$ cat src/rtl/tile_pkg.sv
// Shared definitions for the GLB tile sequencer: layer-type codes, FSM states
// and the tile descriptor record.
package tile_pkg;

  localparam int TP_PIX_W = 16;
  localparam int TP_CH_W  = 7;

  // Layer-type encodings
  localparam logic [1:0] LT_PW  = 2'd0;
  localparam logic [1:0] LT_DW  = 2'd1;
  localparam logic [1:0] LT_STD = 2'd2;
  localparam logic [1:0] LT_LIN = 2'd3;

  typedef enum logic [1:0] {
    ST_IDLE = 2'd0,
    ST_LOAD = 2'd1,
    ST_EMIT = 2'd2,
    ST_DONE = 2'd3
  } state_t;

  typedef struct packed {
    logic [TP_PIX_W-1:0] pix_base;
    logic [TP_PIX_W-1:0] pix_cnt;
    logic [TP_CH_W-1:0]  d_base;
    logic [TP_CH_W-1:0]  d_cnt;
    logic [TP_CH_W-1:0]  k_base;
    logic [TP_CH_W-1:0]  k_cnt;
    logic                first_d;
    logic                last_d;
  } desc_t;

endpackage

$ cat src/rtl/glb_tile_sequencer.sv
// GLB tile sequencer: walks k-tile / pixel-chunk / d-tile loops for one layer
// and hands out one descriptor per accepted handshake.
// Optional macro TILE_SEQ_PERF_EN adds the stall_cycles performance counter.
module glb_tile_sequencer
  import tile_pkg::*;
#(
  parameter int PIX_W = TP_PIX_W,
  parameter int CH_W  = TP_CH_W
) (
  input  logic             clk,
  input  logic             rst_n,
  input  logic             start,
  input  logic             flush,
  input  logic [1:0]       layer_type,
  input  logic [CH_W-1:0]  in_C,
  input  logic [CH_W-1:0]  out_C,
  input  logic [CH_W-1:0]  tile_D,
  input  logic [CH_W-1:0]  tile_K,
  input  logic [PIX_W-1:0] total_pix,
  input  logic [31:0]      tile_n,
  output logic             desc_valid,
  input  logic             desc_ready,
  output logic [PIX_W-1:0] pix_base,
  output logic [PIX_W-1:0] pix_cnt,
  output logic [CH_W-1:0]  d_base,
  output logic [CH_W-1:0]  d_cnt,
  output logic [CH_W-1:0]  k_base,
  output logic [CH_W-1:0]  k_cnt,
  output logic             first_d,
  output logic             last_d,
  output logic             busy,
  output logic             done,
`ifdef TILE_SEQ_PERF_EN
  output logic [31:0]      stall_cycles,
`endif
  output logic             err
);

  state_t           r_state;
  logic [1:0]       r_lt;
  logic [CH_W-1:0]  r_in_c, r_out_c, r_tile_d, r_tile_k;
  logic [PIX_W-1:0] r_total, r_step;
  logic [31:0]      r_tile_n;
  logic [PIX_W-1:0] r_pix;
  logic [CH_W-1:0]  r_d, r_k;

  logic             w_dw, w_illegal, w_fire, w_emit;
  logic [PIX_W-1:0] w_step, w_pix_rem, w_pix_cnt;
  logic [CH_W-1:0]  w_d_rem, w_d_cnt, w_k_rem, w_k_cnt;
  logic [PIX_W:0]   w_pix_sum;
  logic [CH_W:0]    w_d_sum, w_k_sum;
  logic             w_d_wrap, w_pix_wrap, w_k_wrap;
  desc_t            w_desc;

  // Remainder-tile sizes and loop-advance sums; widened sums never wrap
  always_comb begin
    w_dw       = (r_lt == LT_DW);
    w_emit     = (r_state == ST_EMIT);
    w_fire     = w_emit && desc_ready;
    w_illegal  = (r_tile_n == 32'd0) || (r_total == '0) || (r_tile_d == '0) ||
                 (r_tile_k == '0) || (r_in_c == '0) || (r_out_c == '0);
    w_step     = (r_tile_n < {{(32-PIX_W){1'b0}}, r_total}) ? r_tile_n[PIX_W-1:0] : r_total;
    w_pix_rem  = r_total - r_pix;
    w_pix_cnt  = (r_step < w_pix_rem) ? r_step : w_pix_rem;
    w_d_rem    = r_in_c - r_d;
    w_d_cnt    = (r_tile_d < w_d_rem) ? r_tile_d : w_d_rem;
    w_k_rem    = r_out_c - r_k;
    w_k_cnt    = (r_tile_k < w_k_rem) ? r_tile_k : w_k_rem;
    w_pix_sum  = {1'b0, r_pix} + {1'b0, w_pix_cnt};
    w_d_sum    = {1'b0, r_d} + {1'b0, w_d_cnt};
    w_k_sum    = {1'b0, r_k} + {1'b0, w_k_cnt};
    w_d_wrap   = w_dw || (w_d_sum >= {1'b0, r_in_c});
    w_pix_wrap = (w_pix_sum >= {1'b0, r_total});
    w_k_wrap   = (w_k_sum >= {1'b0, r_out_c});
    // DW collapses the d loop onto the current k tile
    w_desc.pix_base = r_pix;
    w_desc.pix_cnt  = w_pix_cnt;
    w_desc.d_base   = w_dw ? r_k : r_d;
    w_desc.d_cnt    = w_dw ? w_k_cnt : w_d_cnt;
    w_desc.k_base   = r_k;
    w_desc.k_cnt    = w_k_cnt;
    w_desc.first_d  = w_dw || (r_d == '0);
    w_desc.last_d   = w_d_wrap;
  end

  // Sequencer FSM, config capture and loop counters
  always_ff @(posedge clk or negedge rst_n) begin
    if (!rst_n) begin
      r_state  <= ST_IDLE;
      r_lt     <= '0;
      r_in_c   <= '0;
      r_out_c  <= '0;
      r_tile_d <= '0;
      r_tile_k <= '0;
      r_total  <= '0;
      r_tile_n <= '0;
      r_step   <= '0;
      r_pix    <= '0;
      r_d      <= '0;
      r_k      <= '0;
    end else if (flush) begin
      r_state <= ST_IDLE;
    end else begin
      case (r_state)
        ST_IDLE: if (start) begin
          r_lt     <= layer_type;
          r_in_c   <= in_C;
          r_out_c  <= out_C;
          r_tile_d <= tile_D;
          r_tile_k <= tile_K;
          r_total  <= total_pix;
          r_tile_n <= tile_n;
          r_state  <= ST_LOAD;
        end
        ST_LOAD: begin
          if (w_illegal) r_state <= ST_IDLE;
          else begin
            r_step  <= w_step;
            r_pix   <= '0;
            r_d     <= '0;
            r_k     <= '0;
            r_state <= ST_EMIT;
          end
        end
        ST_EMIT: if (w_fire) begin
          if (!w_d_wrap) r_d <= w_d_sum[CH_W-1:0];
          else begin
            r_d <= '0;
            if (!w_pix_wrap) r_pix <= w_pix_sum[PIX_W-1:0];
            else begin
              r_pix <= '0;
              if (!w_k_wrap) r_k <= w_k_sum[CH_W-1:0];
              else r_state <= ST_DONE;
            end
          end
        end
        default: r_state <= ST_IDLE;
      endcase
    end
  end

`ifdef TILE_SEQ_PERF_EN
  logic [31:0] r_stall;
  // Counts cycles a valid descriptor waits on the consumer
  always_ff @(posedge clk or negedge rst_n) begin
    if (!rst_n) r_stall <= '0;
    else if ((r_state == ST_IDLE) && start && !flush) r_stall <= '0;
    else if (w_emit && !desc_ready) r_stall <= r_stall + 32'd1;
  end
  assign stall_cycles = r_stall;
`endif

  // Descriptor fields read as zero outside EMIT
  assign desc_valid = w_emit;
  assign pix_base   = w_emit ? w_desc.pix_base : '0;
  assign pix_cnt    = w_emit ? w_desc.pix_cnt  : '0;
  assign d_base     = w_emit ? w_desc.d_base   : '0;
  assign d_cnt      = w_emit ? w_desc.d_cnt    : '0;
  assign k_base     = w_emit ? w_desc.k_base   : '0;
  assign k_cnt      = w_emit ? w_desc.k_cnt    : '0;
  assign first_d    = w_emit && w_desc.first_d;
  assign last_d     = w_emit && w_desc.last_d;
  assign busy       = (r_state != ST_IDLE);
  assign done       = (r_state == ST_DONE);
  assign err        = (r_state == ST_LOAD) && w_illegal;

endmodule

$ cat config.mk
export PLATFORM = ihp-sg13g2
export DESIGN_NAME = glb_tile_sequencer
export DESIGN_NICKNAME = d
export VERILOG_FILES = /design/src/rtl/tile_pkg.sv /design/src/rtl/glb_tile_sequencer.sv
export SDC_FILE = /design/constraint.sdc
export NUM_CORES = 1
export LEC_CHECK = 0
export ABC_AREA = 0
export BUFFER_PORTS_ARGS = -buffer_cell sg13g2_buf_2
export CORE_MARGIN = 35
export CORE_UTILIZATION = 35
export CTS_CLUSTER_DIAMETER = 100
export DETAILED_ROUTE_END_ITERATION = 6
export HOLD_SLACK_MARGIN = 0.05
export SLEW_MARGIN = 20
export SYNTH_ARGS = -nofsm -noshare
export SYNTH_HDL_FRONTEND = slang
export SYNTH_SLANG_ARGS = --single-unit
export TNS_END_PERCENT = 30
$ cat constraint.sdc
create_clock -name clk -period 5.45 [get_ports clk]
set_input_delay 1.635 -clock clk [delete_from_list [all_inputs] [get_ports clk]]
set_output_delay 1.635 -clock clk [all_outputs]
set_load 0.02 [all_outputs]
==> results.toml, run 1 <==
[timing]
drv_fanout = 1
rsz0062_at_grt = "true"
relSlewSlack = 0.846
worst_slew_pin_slew_ps = 386
whs_ps = 308
min_period_ps = 5180
setup_viol = 0
skew_ps = 17.4
hold_viol = 0
fmax_mhz = 193
slew_violations = 0
period_share = 0.950

[synth]
synth_area_leaders = "dfrbpq_1 (28%), mux2_1 (10%), o21ai_1 (6.4%), nor2_1 (4.9%), xnor2_1 (4.8%)"
synth_top_area_frac = 0.283
synth_most_common_cell = "o21ai_1"
ys_seq_elements = 126
syn-num-nets = 1728
ys_warn_count = 1
yosysSeqAreaShare = 0.283
ys_types = 38
syn_area_per_cell_sq_um = 13.3
syn_inst = 1645
synth_top_flop_cell = "dfrbpq_1"
netlist_area_sq_mm = 0.0218
yosysTopAreaCell = "dfrbpq_1"
ys_top_cells_by_count = "o21ai_1 (154), nor2_1 (147), buf_1 (143)"

[die]
die_h_um = 320
taps = 0
dieArea_sq_mm = 0.102
start_util = 0.356
core_area_sq_mm = 0.0613
ioPinCount = 149
rows = 65
die_w_um = 320

[grt]
use_metal3 = 0.119
grt_pass1_vias = 11600
gr-total-overflow = 0
grt_pass1_wl_um = 84700
grtUsagemetal2 = 0.169
grt_use_total = 0.0710
grt.busiest_layer = "Metal2"
use_metal4 = 0.000164
grt_antenna_before_repair = 0
grt_max_degree = 17

[clock_tree]
cts_buffers = 49
cts.sinks = 126
cts_tree = "built"
clkTransAtPathRegs_ps = 30
htreeDepth = 5
clk_latency_ps = 380
clock_path_buffers = 3
clock_tree.root_cell = "buf_8"

[finish]
finish.net_count = 1883
final_core_util = 0.392
diodes = 0
areaGrowthSynthToFinish_pct = 10.2
fillers = 3940
drive_gt1_frac = 0.135

[worst_setup_path]
max_stage_delay_ps = 290
slowest_stage = "o21ai_1"
r2r_cells = 33
worstSetupEndpointType = "output pin"
critPathLaunchType = "flop"
worstPathRequired_ps = 3820
r2r_setup_slack_ps = 310
worst-path-max-fanout = 8
path_cells = "nand2b_2 > buf_1 > nor3_2 > nor3_2 > o21ai_1 > nand4_1 > buf_2 > a221oi_1 > or3_1 > nand2_2 > a221oi_1 > buf_2 > buf_1 > nor2_2 > buf_2 > buf_1 > buf_1 > o21ai_1 > nor2_1 > buf_2"
crit_arrival_ps = 3540
crit_type = "flop to output pin"

[routing]
drt-pass1-iter-count = 4
wl_per_cell_um = 31.8
num_vias = 11900
via_per_inst = 6.61
drc_errors = 0
first_iter_violations = 807
postRouteAntennaNets = 0
wirelength_um = 57300

[outcome]
violations = "fanout limit"
run_status = "finished, violations left"

[min_path]
holdPathStages = 2
min-delay-path-class = "flop to flop"

[placement]
io_buffers = 148
place_congestion = 0.541
dpl.hpwl_um = 46900

[job]
maxCapViolCount = 0
-- worst paths after layout --
path | from | end
worst min-delay path | r_step[15] | r_step[15]
worst max register to register | r_total[0] | r_pix[10]
worst min register to register | r_step[15] | r_step[15]
max in group asynchronous | rst_n | r_pix[5]
min in group asynchronous | rst_n | r_step[14]
worst max-delay path | r_total[0] | pix_cnt[11]
-- repair_timing --
| action | CTS | global route |
|---|---|---|
| endpoints found under the setup margin | 1 | 29 |
| hold buffers | 0 | 0 |
| resized for setup | 0 | 3 |
| pin swaps | 1 | 6 |
| setup buffers | 1 | 10 |
-- cell families (layout without fill, tap and decap cells) --
| group | Yosys count | in the layout | synth area share |
|---|---|---|---|
| mux | 128 | 128 | 0.107 |
| compound gates | 378 | 378 | 0.178 |
| simple gates | 624 | 624 | 0.257 |
| buf+inv | 295 | 450 | 0.113 |
| flops | 126 | 126 | 0.283 |
| xor+xnor | 94 | 94 | 0.0625 |
-- stage by stage --
stage,setup slack (ps),cells,setup TNS [ps],instance area [sq um]
6_report,274,1800,0,24100
3_3_place_gp,421,1738,0,22400
4_1_cts,56.1,1790,0,24000
2_1_floorplan,999,1645,0,21800
3_5_place_dp,284,1738,0,22400
5_1_grt,-37.2,1800,-37.8,24100
-- routing by layer --
metal / routed length (um) / vias up
Metal1: - / 5987
Metal2: 28900 / 5540
Metal3: 26400 / 372
Metal4: 1970 / 2
Metal5: 11 / -
-- registers in the layout, indices dropped and copies added (netlist names) --
signal / flops
r_out_c: 7
r_d: 7
r_pix: 16
r_total: 16
r_state: 2
r_step: 16
r_lt: 2
r_in_c: 7
r_tile_n: 32
r_tile_k: 7
r_k: 7
r_tile_d: 7
-- layout make-up --
| type | instances | area (sq um) | area share |
|---|---|---|---|
| Clock inverter | 2 | 10.9 | 0.000452 |
| Timing Repair Buffer | 320 | 2740 | 0.114 |
| Inverter | 79 | 434 | 0.0180 |
| Clock buffer | 49 | 1500 | 0.0625 |
| Multi-Input combinational cell | 1224 | 13200 | 0.548 |
| Sequential cell | 126 | 6170 | 0.257 |
-- critical path, delay by kind of cell (launching register included) --
kind | cells | cell delay [ps]
AND/OR/NAND/NOR | 8 | 1040
AO/OA/AOI/OAI | 4 | 810
buffers and inverters | 8 | 1110
flip-flops | 1 | 210
-- cell usage in the layout (no fill, tap or decap), types with 22 or more instances in the layout --
cell type    n
buf_2      159
mux2_1     126
or3_1       23
a221oi_1    40
buf_1      155
dfrbpq_1   126
nor3_1      50
xnor2_1     72
a21oi_1    114
nand3_1     36
or2_1       24
nor4_1      32
and2_1      59
o21ai_1    154
inv_1       79
nand2b_1    49
nor2_1     146
buf_8       36
a21o_1      46
nand2_1    104
xor2_1      22
nor2b_1     38
Power of run 1 is not shown: default switching activity piles up to over one toggle a cycle in this logic, so the estimate is an artifact.
==> run 2, diff against run 1 <==
Clock period 5.45 ns to 5.97 ns, I/O delays scaled along.
==> run 2 against run 1 <==
  * The flow still finishes with violations (fanout limit)
  * Clock skew grew 0.68 ps
  * Routed wire length is 1.1% higher
  * Sequential share of layout area rose by 0.47 points
  * Critical path depth fell by 3
  * First-iteration DRC count fell by 13%
  * Via count decreased by 0.71%
  * Register-to-register slack better by 120 ps
  * Die area stayed put
  * Setup slack improved by 140 ps
  * Non-clock buffer count is 40 lower
  * Largest cell class unchanged
  * Highest routed layer unchanged
  * Critical endpoint is now pix_cnt[12]
  * Core utilization decreased by 0.71 points
==> results.toml, run 2 (same netlist as run 1, synthesis figures left out) <==
[outcome]
run_status = "finished, violations left"
violations = "fanout limit"

[worst_setup_path]
path_buf_inv = 5
worst-path-max-fanout = 8
max_stage_delay_ps = 340
critPathTopFamily = "compound AO/OA/AOI/OAI gates"
critPathLaunchType = "flop"
crit_arrival_ps = 3770
slowest_stage = "o21ai_1"
path_cells = "nand2b_2 > a21o_1 > a21o_1 > o21ai_1 > nand4_1 > buf_4 > a221oi_1 > or3_1 > a22oi_1 > o21ai_1 > nor2_2 > buf_2 > buf_1 > mux2_1 > buf_1 > and2_1 > buf_2"
crit_type = "flop to output pin"
r2r_setup_slack_ps = 430
worstPathRequired_ps = 4180
worstSetupEndpointType = "output pin"

[clock_tree]
htreeDepth = 5
cts.sinks = 126
clock_path_buffers = 3
clk_latency_ps = 370
clock_tree.root_cell = "buf_8"
clkTransAtPathRegs_ps = 30
cts_tree = "built"
cts_buffers = 49
cts_resized = 0

[finish]
fillers = 3940
areaGrowthSynthToFinish_pct = 8.21
final_common_cell = "o21ai_1"
final_cell_mix = "o21ai_1 (154), buf_2 (150), nor2_1 (147), buf_1 (128)"
finish.net_count = 1843
diodes = 0
largest_register_ffs = 32
regMostFlops = "r_tile_n"
drive_gt1_frac = 0.130

[routing]
num_vias = 11800
first_iter_violations = 700
routed-wl-metal3_um = 27300
via_per_inst = 6.71
drc_errors = 0
postRouteAntennaNets = 0
wirelength_um = 58000
wirelength_metal2_um = 28600
drt-pass1-iter-count = 4
dr_wl_metal4_um = 2070
wl_per_cell_um = 32.9

[die]
dieArea_sq_mm = 0.102
die_h_um = 320
ioPinCount = 149
taps = 0
rows = 65
core_area_sq_mm = 0.0613
start_util = 0.356
die_w_um = 320

[timing]
relSlewSlack = 0.803
rsz0062_at_grt = "false"
fmax_mhz = 180
worst_slew_pin_slew_ps = 494
slew_violations = 0
period_share = 0.931
hold_viol = 0
final.setup.tns_ps = 0
setup_viol = 0
skew_ps = 18.1
min_period_ps = 5560
drv_fanout = 1

[grt]
gr-total-overflow = 0
grt_pass1_vias = 11600
grt_max_degree = 17
grt_pass1_wl_um = 84800
grt_antenna_before_repair = 0
grt_use_total = 0.0714

[placement]
io_buffers = 148
dpl.hpwl_um = 47700
place_congestion = 0.566

[min_path]
min-delay-path-class = "flop to flop"

[job]
maxCapViolCount = 0
-- run 2: cell count changes in the layout (fill, tap and decap cells not counted), sizes merged --
cell  previous run  this run
buf            369       329
-- run 2: per-layer routing --
metal	share of wire	global-route usage	up-vias
Metal5	0.0010	0.000233	-
Metal4	0.036	0.000862	6
Metal3	0.47	0.123	383
Metal2	0.49	0.166	5518
Metal1	-	-	5909
-- run 2: final timing paths --
| kind | startpoint | endpoint | depth (start not counted) |
|---|---|---|---|
| min in group asynchronous | rst_n | r_tile_n[22] | 1 |
| max | r_total[0] | pix_cnt[12] | 17 |
| max reg2reg | r_total[0] | r_pix[14] | 29 |
| max in group asynchronous | rst_n | r_total[1] | 5 |
| min reg2reg | r_tile_n[27] | r_tile_n[27] | 1 |
| min | r_tile_n[27] | r_tile_n[27] | 1 |
-- run 2: layout make-up --
cell class	instances	area [sq um]	area share
clock inverters	2	10.9	0.000461
inverters	79	434	0.0184
clock buffers	49	1500	0.0637
repair buffers	280	2320	0.0981
flip-flops and latches	126	6170	0.261
multi-input cells	1224	13200	0.558
-- run 2: repair_timing --
| action | in CTS | in global routing |
|---|---|---|
| hold buffers | 0 | 0 |
| setup endpoints to repair | 0 | 19 |
| setup buffers | 0 | 4 |
-- run 2: metrics by stage --
step                utilization  cells  instance area [sq um]  setup slack, ps  hold slack (ps)
finish                    0.385   1760                  23600              412              315
global route              0.385   1760                  23600             28.2              326
CTS                       0.385   1756                  23600              103              315
detailed placement        0.360   1705                  22100              127              309
global placement          0.360   1705                  22100              367              311
floorplan                     -   1645                  21800             1360              272
Power of run 2 is left out for the same reason.
==> run 3, diff against run 2 <==
Settings changed: ABC_AREA 0 to 1.
==> run 3 against run 2 <==
  * The flow still finishes with violations (fanout limit)
  * Core utilization is 3.2 points higher
  * Register-to-register slack improved by 570 ps
  * Flip-flop and latch count unchanged
  * Final cell count down 11%
  * Clock skew is 11 ps lower
  * Non-clock buffer count decreased by 54
==> results.toml, run 3 <==
[routing]
first_iter_violations = 474
wl_per_cell_um = 27.7
via_per_inst = 5.91
highest_layer = "Metal4"
dr_wl_metal4_um = 1010
drt-pass1-iter-count = 4
num_vias = 9244
postRouteAntennaNets = 0
routed-wl-metal3_um = 20100
drc_errors = 0
wirelength_um = 43300
wirelength_metal2_um = 22200

[power]
p_switching_w = 0.00227
p_seq_frac = 0.295
switching_share = 0.411
p_int_w = 0.00324
p_leak_nw = 1820
ir_drop_v = 0.0101
p_clk_frac = 0.204
power_density_mw_per_mm2 = 281
p_comb_frac = 0.501

[worst_setup_path]
crit_type = "flop to output pin"
critPathLaunchType = "flop"
reg2reg_from = "r_total[0]"
cp-startpoint = "r_d[0]"
worstSetupEndpointType = "output pin"
r2r_setup_slack_ps = 1000
worst-path-max-fanout = 8
slowest_stage = "dfrbpq_1"
path_buf_inv = 4
worstPathRequired_ps = 4180
critPathTopFamily = "compound AO/OA/AOI/OAI gates"
crit_arrival_ps = 3720
max_stage_delay_ps = 230
r2r_cells = 51
r2r-end = "r_k[5]"

[finish]
regMostFlops = "r_tile_n"
design_area_sq_mm = 0.0197
areaGrowthSynthToFinish_pct = 16.9
final_core_util = 0.417
drive_gt1_frac = 0.170
final_cell_mix = "nor2_1 (212), nand2_1 (208), inv_1 (163), buf_2 (149), a21oi_1 (127)"
final_common_cell = "nor2_1"
diodes = 0
finish.net_count = 1648
largest_register_ffs = 32

[die]
dieArea_sq_mm = 0.0836
taps = 0
ioPinCount = 149
rows = 57
die_h_um = 289
die_w_um = 289
core_area_sq_mm = 0.0472
start_util = 0.357

[synth]
ys_seq_elements = 126
synth_most_common_cell = "nor2_1"
netlist_area_sq_mm = 0.0168
yosysSeqAreaShare = 0.367
syn_inst = 1349
yosysTopAreaCell = "dfrbpq_1"
synth_area_leaders = "dfrbpq_1 (37%), nor2_1 (9.2%), nand2_1 (9.0%), a21oi_1 (6.9%), o21ai_1 (6.6%)"
ys_top_cells_by_count = "nor2_1 (212), nand2_1 (208), inv_1 (161)"
ys_types = 33
synth_top_area_frac = 0.367
syn-num-nets = 1432
ys_warn_count = 1
synth_top_flop_cell = "dfrbpq_1"
syn_area_per_cell_sq_um = 12.5

[clock_tree]
cts.sinks = 126
clk_latency_ps = 370
clkTransAtPathRegs_ps = 20
clock_tree.root_cell = "buf_8"
cts_buffers = 49
htreeDepth = 5
clock_path_buffers = 3
postCtsHoldBufs = 0
cts_tree = "built"

[outcome]
run_status = "finished, violations left"
violations = "fanout limit"

[timing]
final.setup.tns_ps = 0
rsz0062_at_grt = "false"
whs_ps = 313
fmax_mhz = 181
drv_fanout = 1
period_share = 0.924
setup_viol = 0
slew_violations = 0
hold_viol = 0
worst_slew_pin_slew_ps = 329
relSlewSlack = 0.869
skew_ps = 6.97
min_period_ps = 5520

[min_path]
holdPathStages = 1
whs_endpoint = "r_lt[0]"
min_from = "r_lt[0]"
min-delay-path-class = "flop to flop"

[grt]
grt_pass1_wl_um = 64900
grt_use_total = 0.0663
grt_max_degree = 17
grt_antenna_before_repair = 0
grt_pass1_vias = 9368
gr-total-overflow = 0

[placement]
io_buffers = 148
place_congestion = 0.552
dpl-instance-area_sq_mm = 0.0181
dpl.hpwl_um = 36000

[job]
maxCapViolCount = 0
-- run 3: changes by cell type after synthesis, sizes merged, moves of 32 or more --
cell and change:
a21o -43, mux2 -104, inv +87, buf -155, and2 -54, a221oi -33, nand2 +152, nor3 -49
nor2 +66, o21ai -32
-- run 3: cell families after synthesis --
family	synth area share
AO/OA/AOI/OAI	0.158
XOR/XNOR	0.0587
buffers and inverters	0.0898
flip-flops	0.367
multiplexers	0.0259
AND/OR/NAND/NOR	0.301
-- run 3: worst max path at each step --
stage                   to  cells past startpoint
floorplan           last_d                     31
global placement    last_d                     31
detailed placement  last_d                     30
CTS                 last_d                     30
global route        last_d                     32
finish              last_d                     31
-- run 3: repair_timing --
item	4_1_cts	5_1_grt
setup buffers	0	1
setup endpoints to repair	0	1
gates resized for setup	0	2
-- run 3: final cells by class --
class,count,area (sq um)
fill,3026,27500
multi-input combinational,996,9140
sequential,126,6170
timing repair buffer,226,1910
clock buffer,49,1500
inverter,166,927
clock inverter,2,10.9
-- run 3: stage by stage --
step / worst slack (ps) / total power, W / cells
after CTS: 355 / 0.00549 / 1564
final: 455 / 0.00552 / 1565
after floorplan: 1370 / 0.00375 / 1349
after global routing: 79.3 / 0.00592 / 1565
after detailed placement: 770 / 0.00435 / 1513
after global placement: 941 / 0.00429 / 1513
-- run 3: layer usage --
metal   track usage  vias to the layer above
Metal2        0.158                     4187
Metal4      0.00105                        0
Metal3        0.111                      178
Metal1            -                     4879
Metal5            0                        -
-- run 3: power by group through the flow --
stage | sequential, W | clock, W | combinational [W]
2_1_floorplan | 0.00155 | 0 | 0.00219
3_3_place_gp | 0.00163 | 0 | 0.00266
3_5_place_dp | 0.00163 | 0 | 0.00271
4_1_cts | 0.00163 | 0.00113 | 0.00273
5_1_grt | 0.00165 | 0.00117 | 0.00310
6_report | 0.00163 | 0.00112 | 0.00276
-- run 3: worst reg2reg max path, delay by kind of cell (launching register included) --
kind                      cells  stage delay [ps]
AOI/OAI and AO/OA             3              340
xor gates and xnor gates      2              270
buffers and inverters         7             1060
DFF                           1              230
and+or+nand+nor              39             2940
Note: power is estimated with default switching activity, not from simulation.
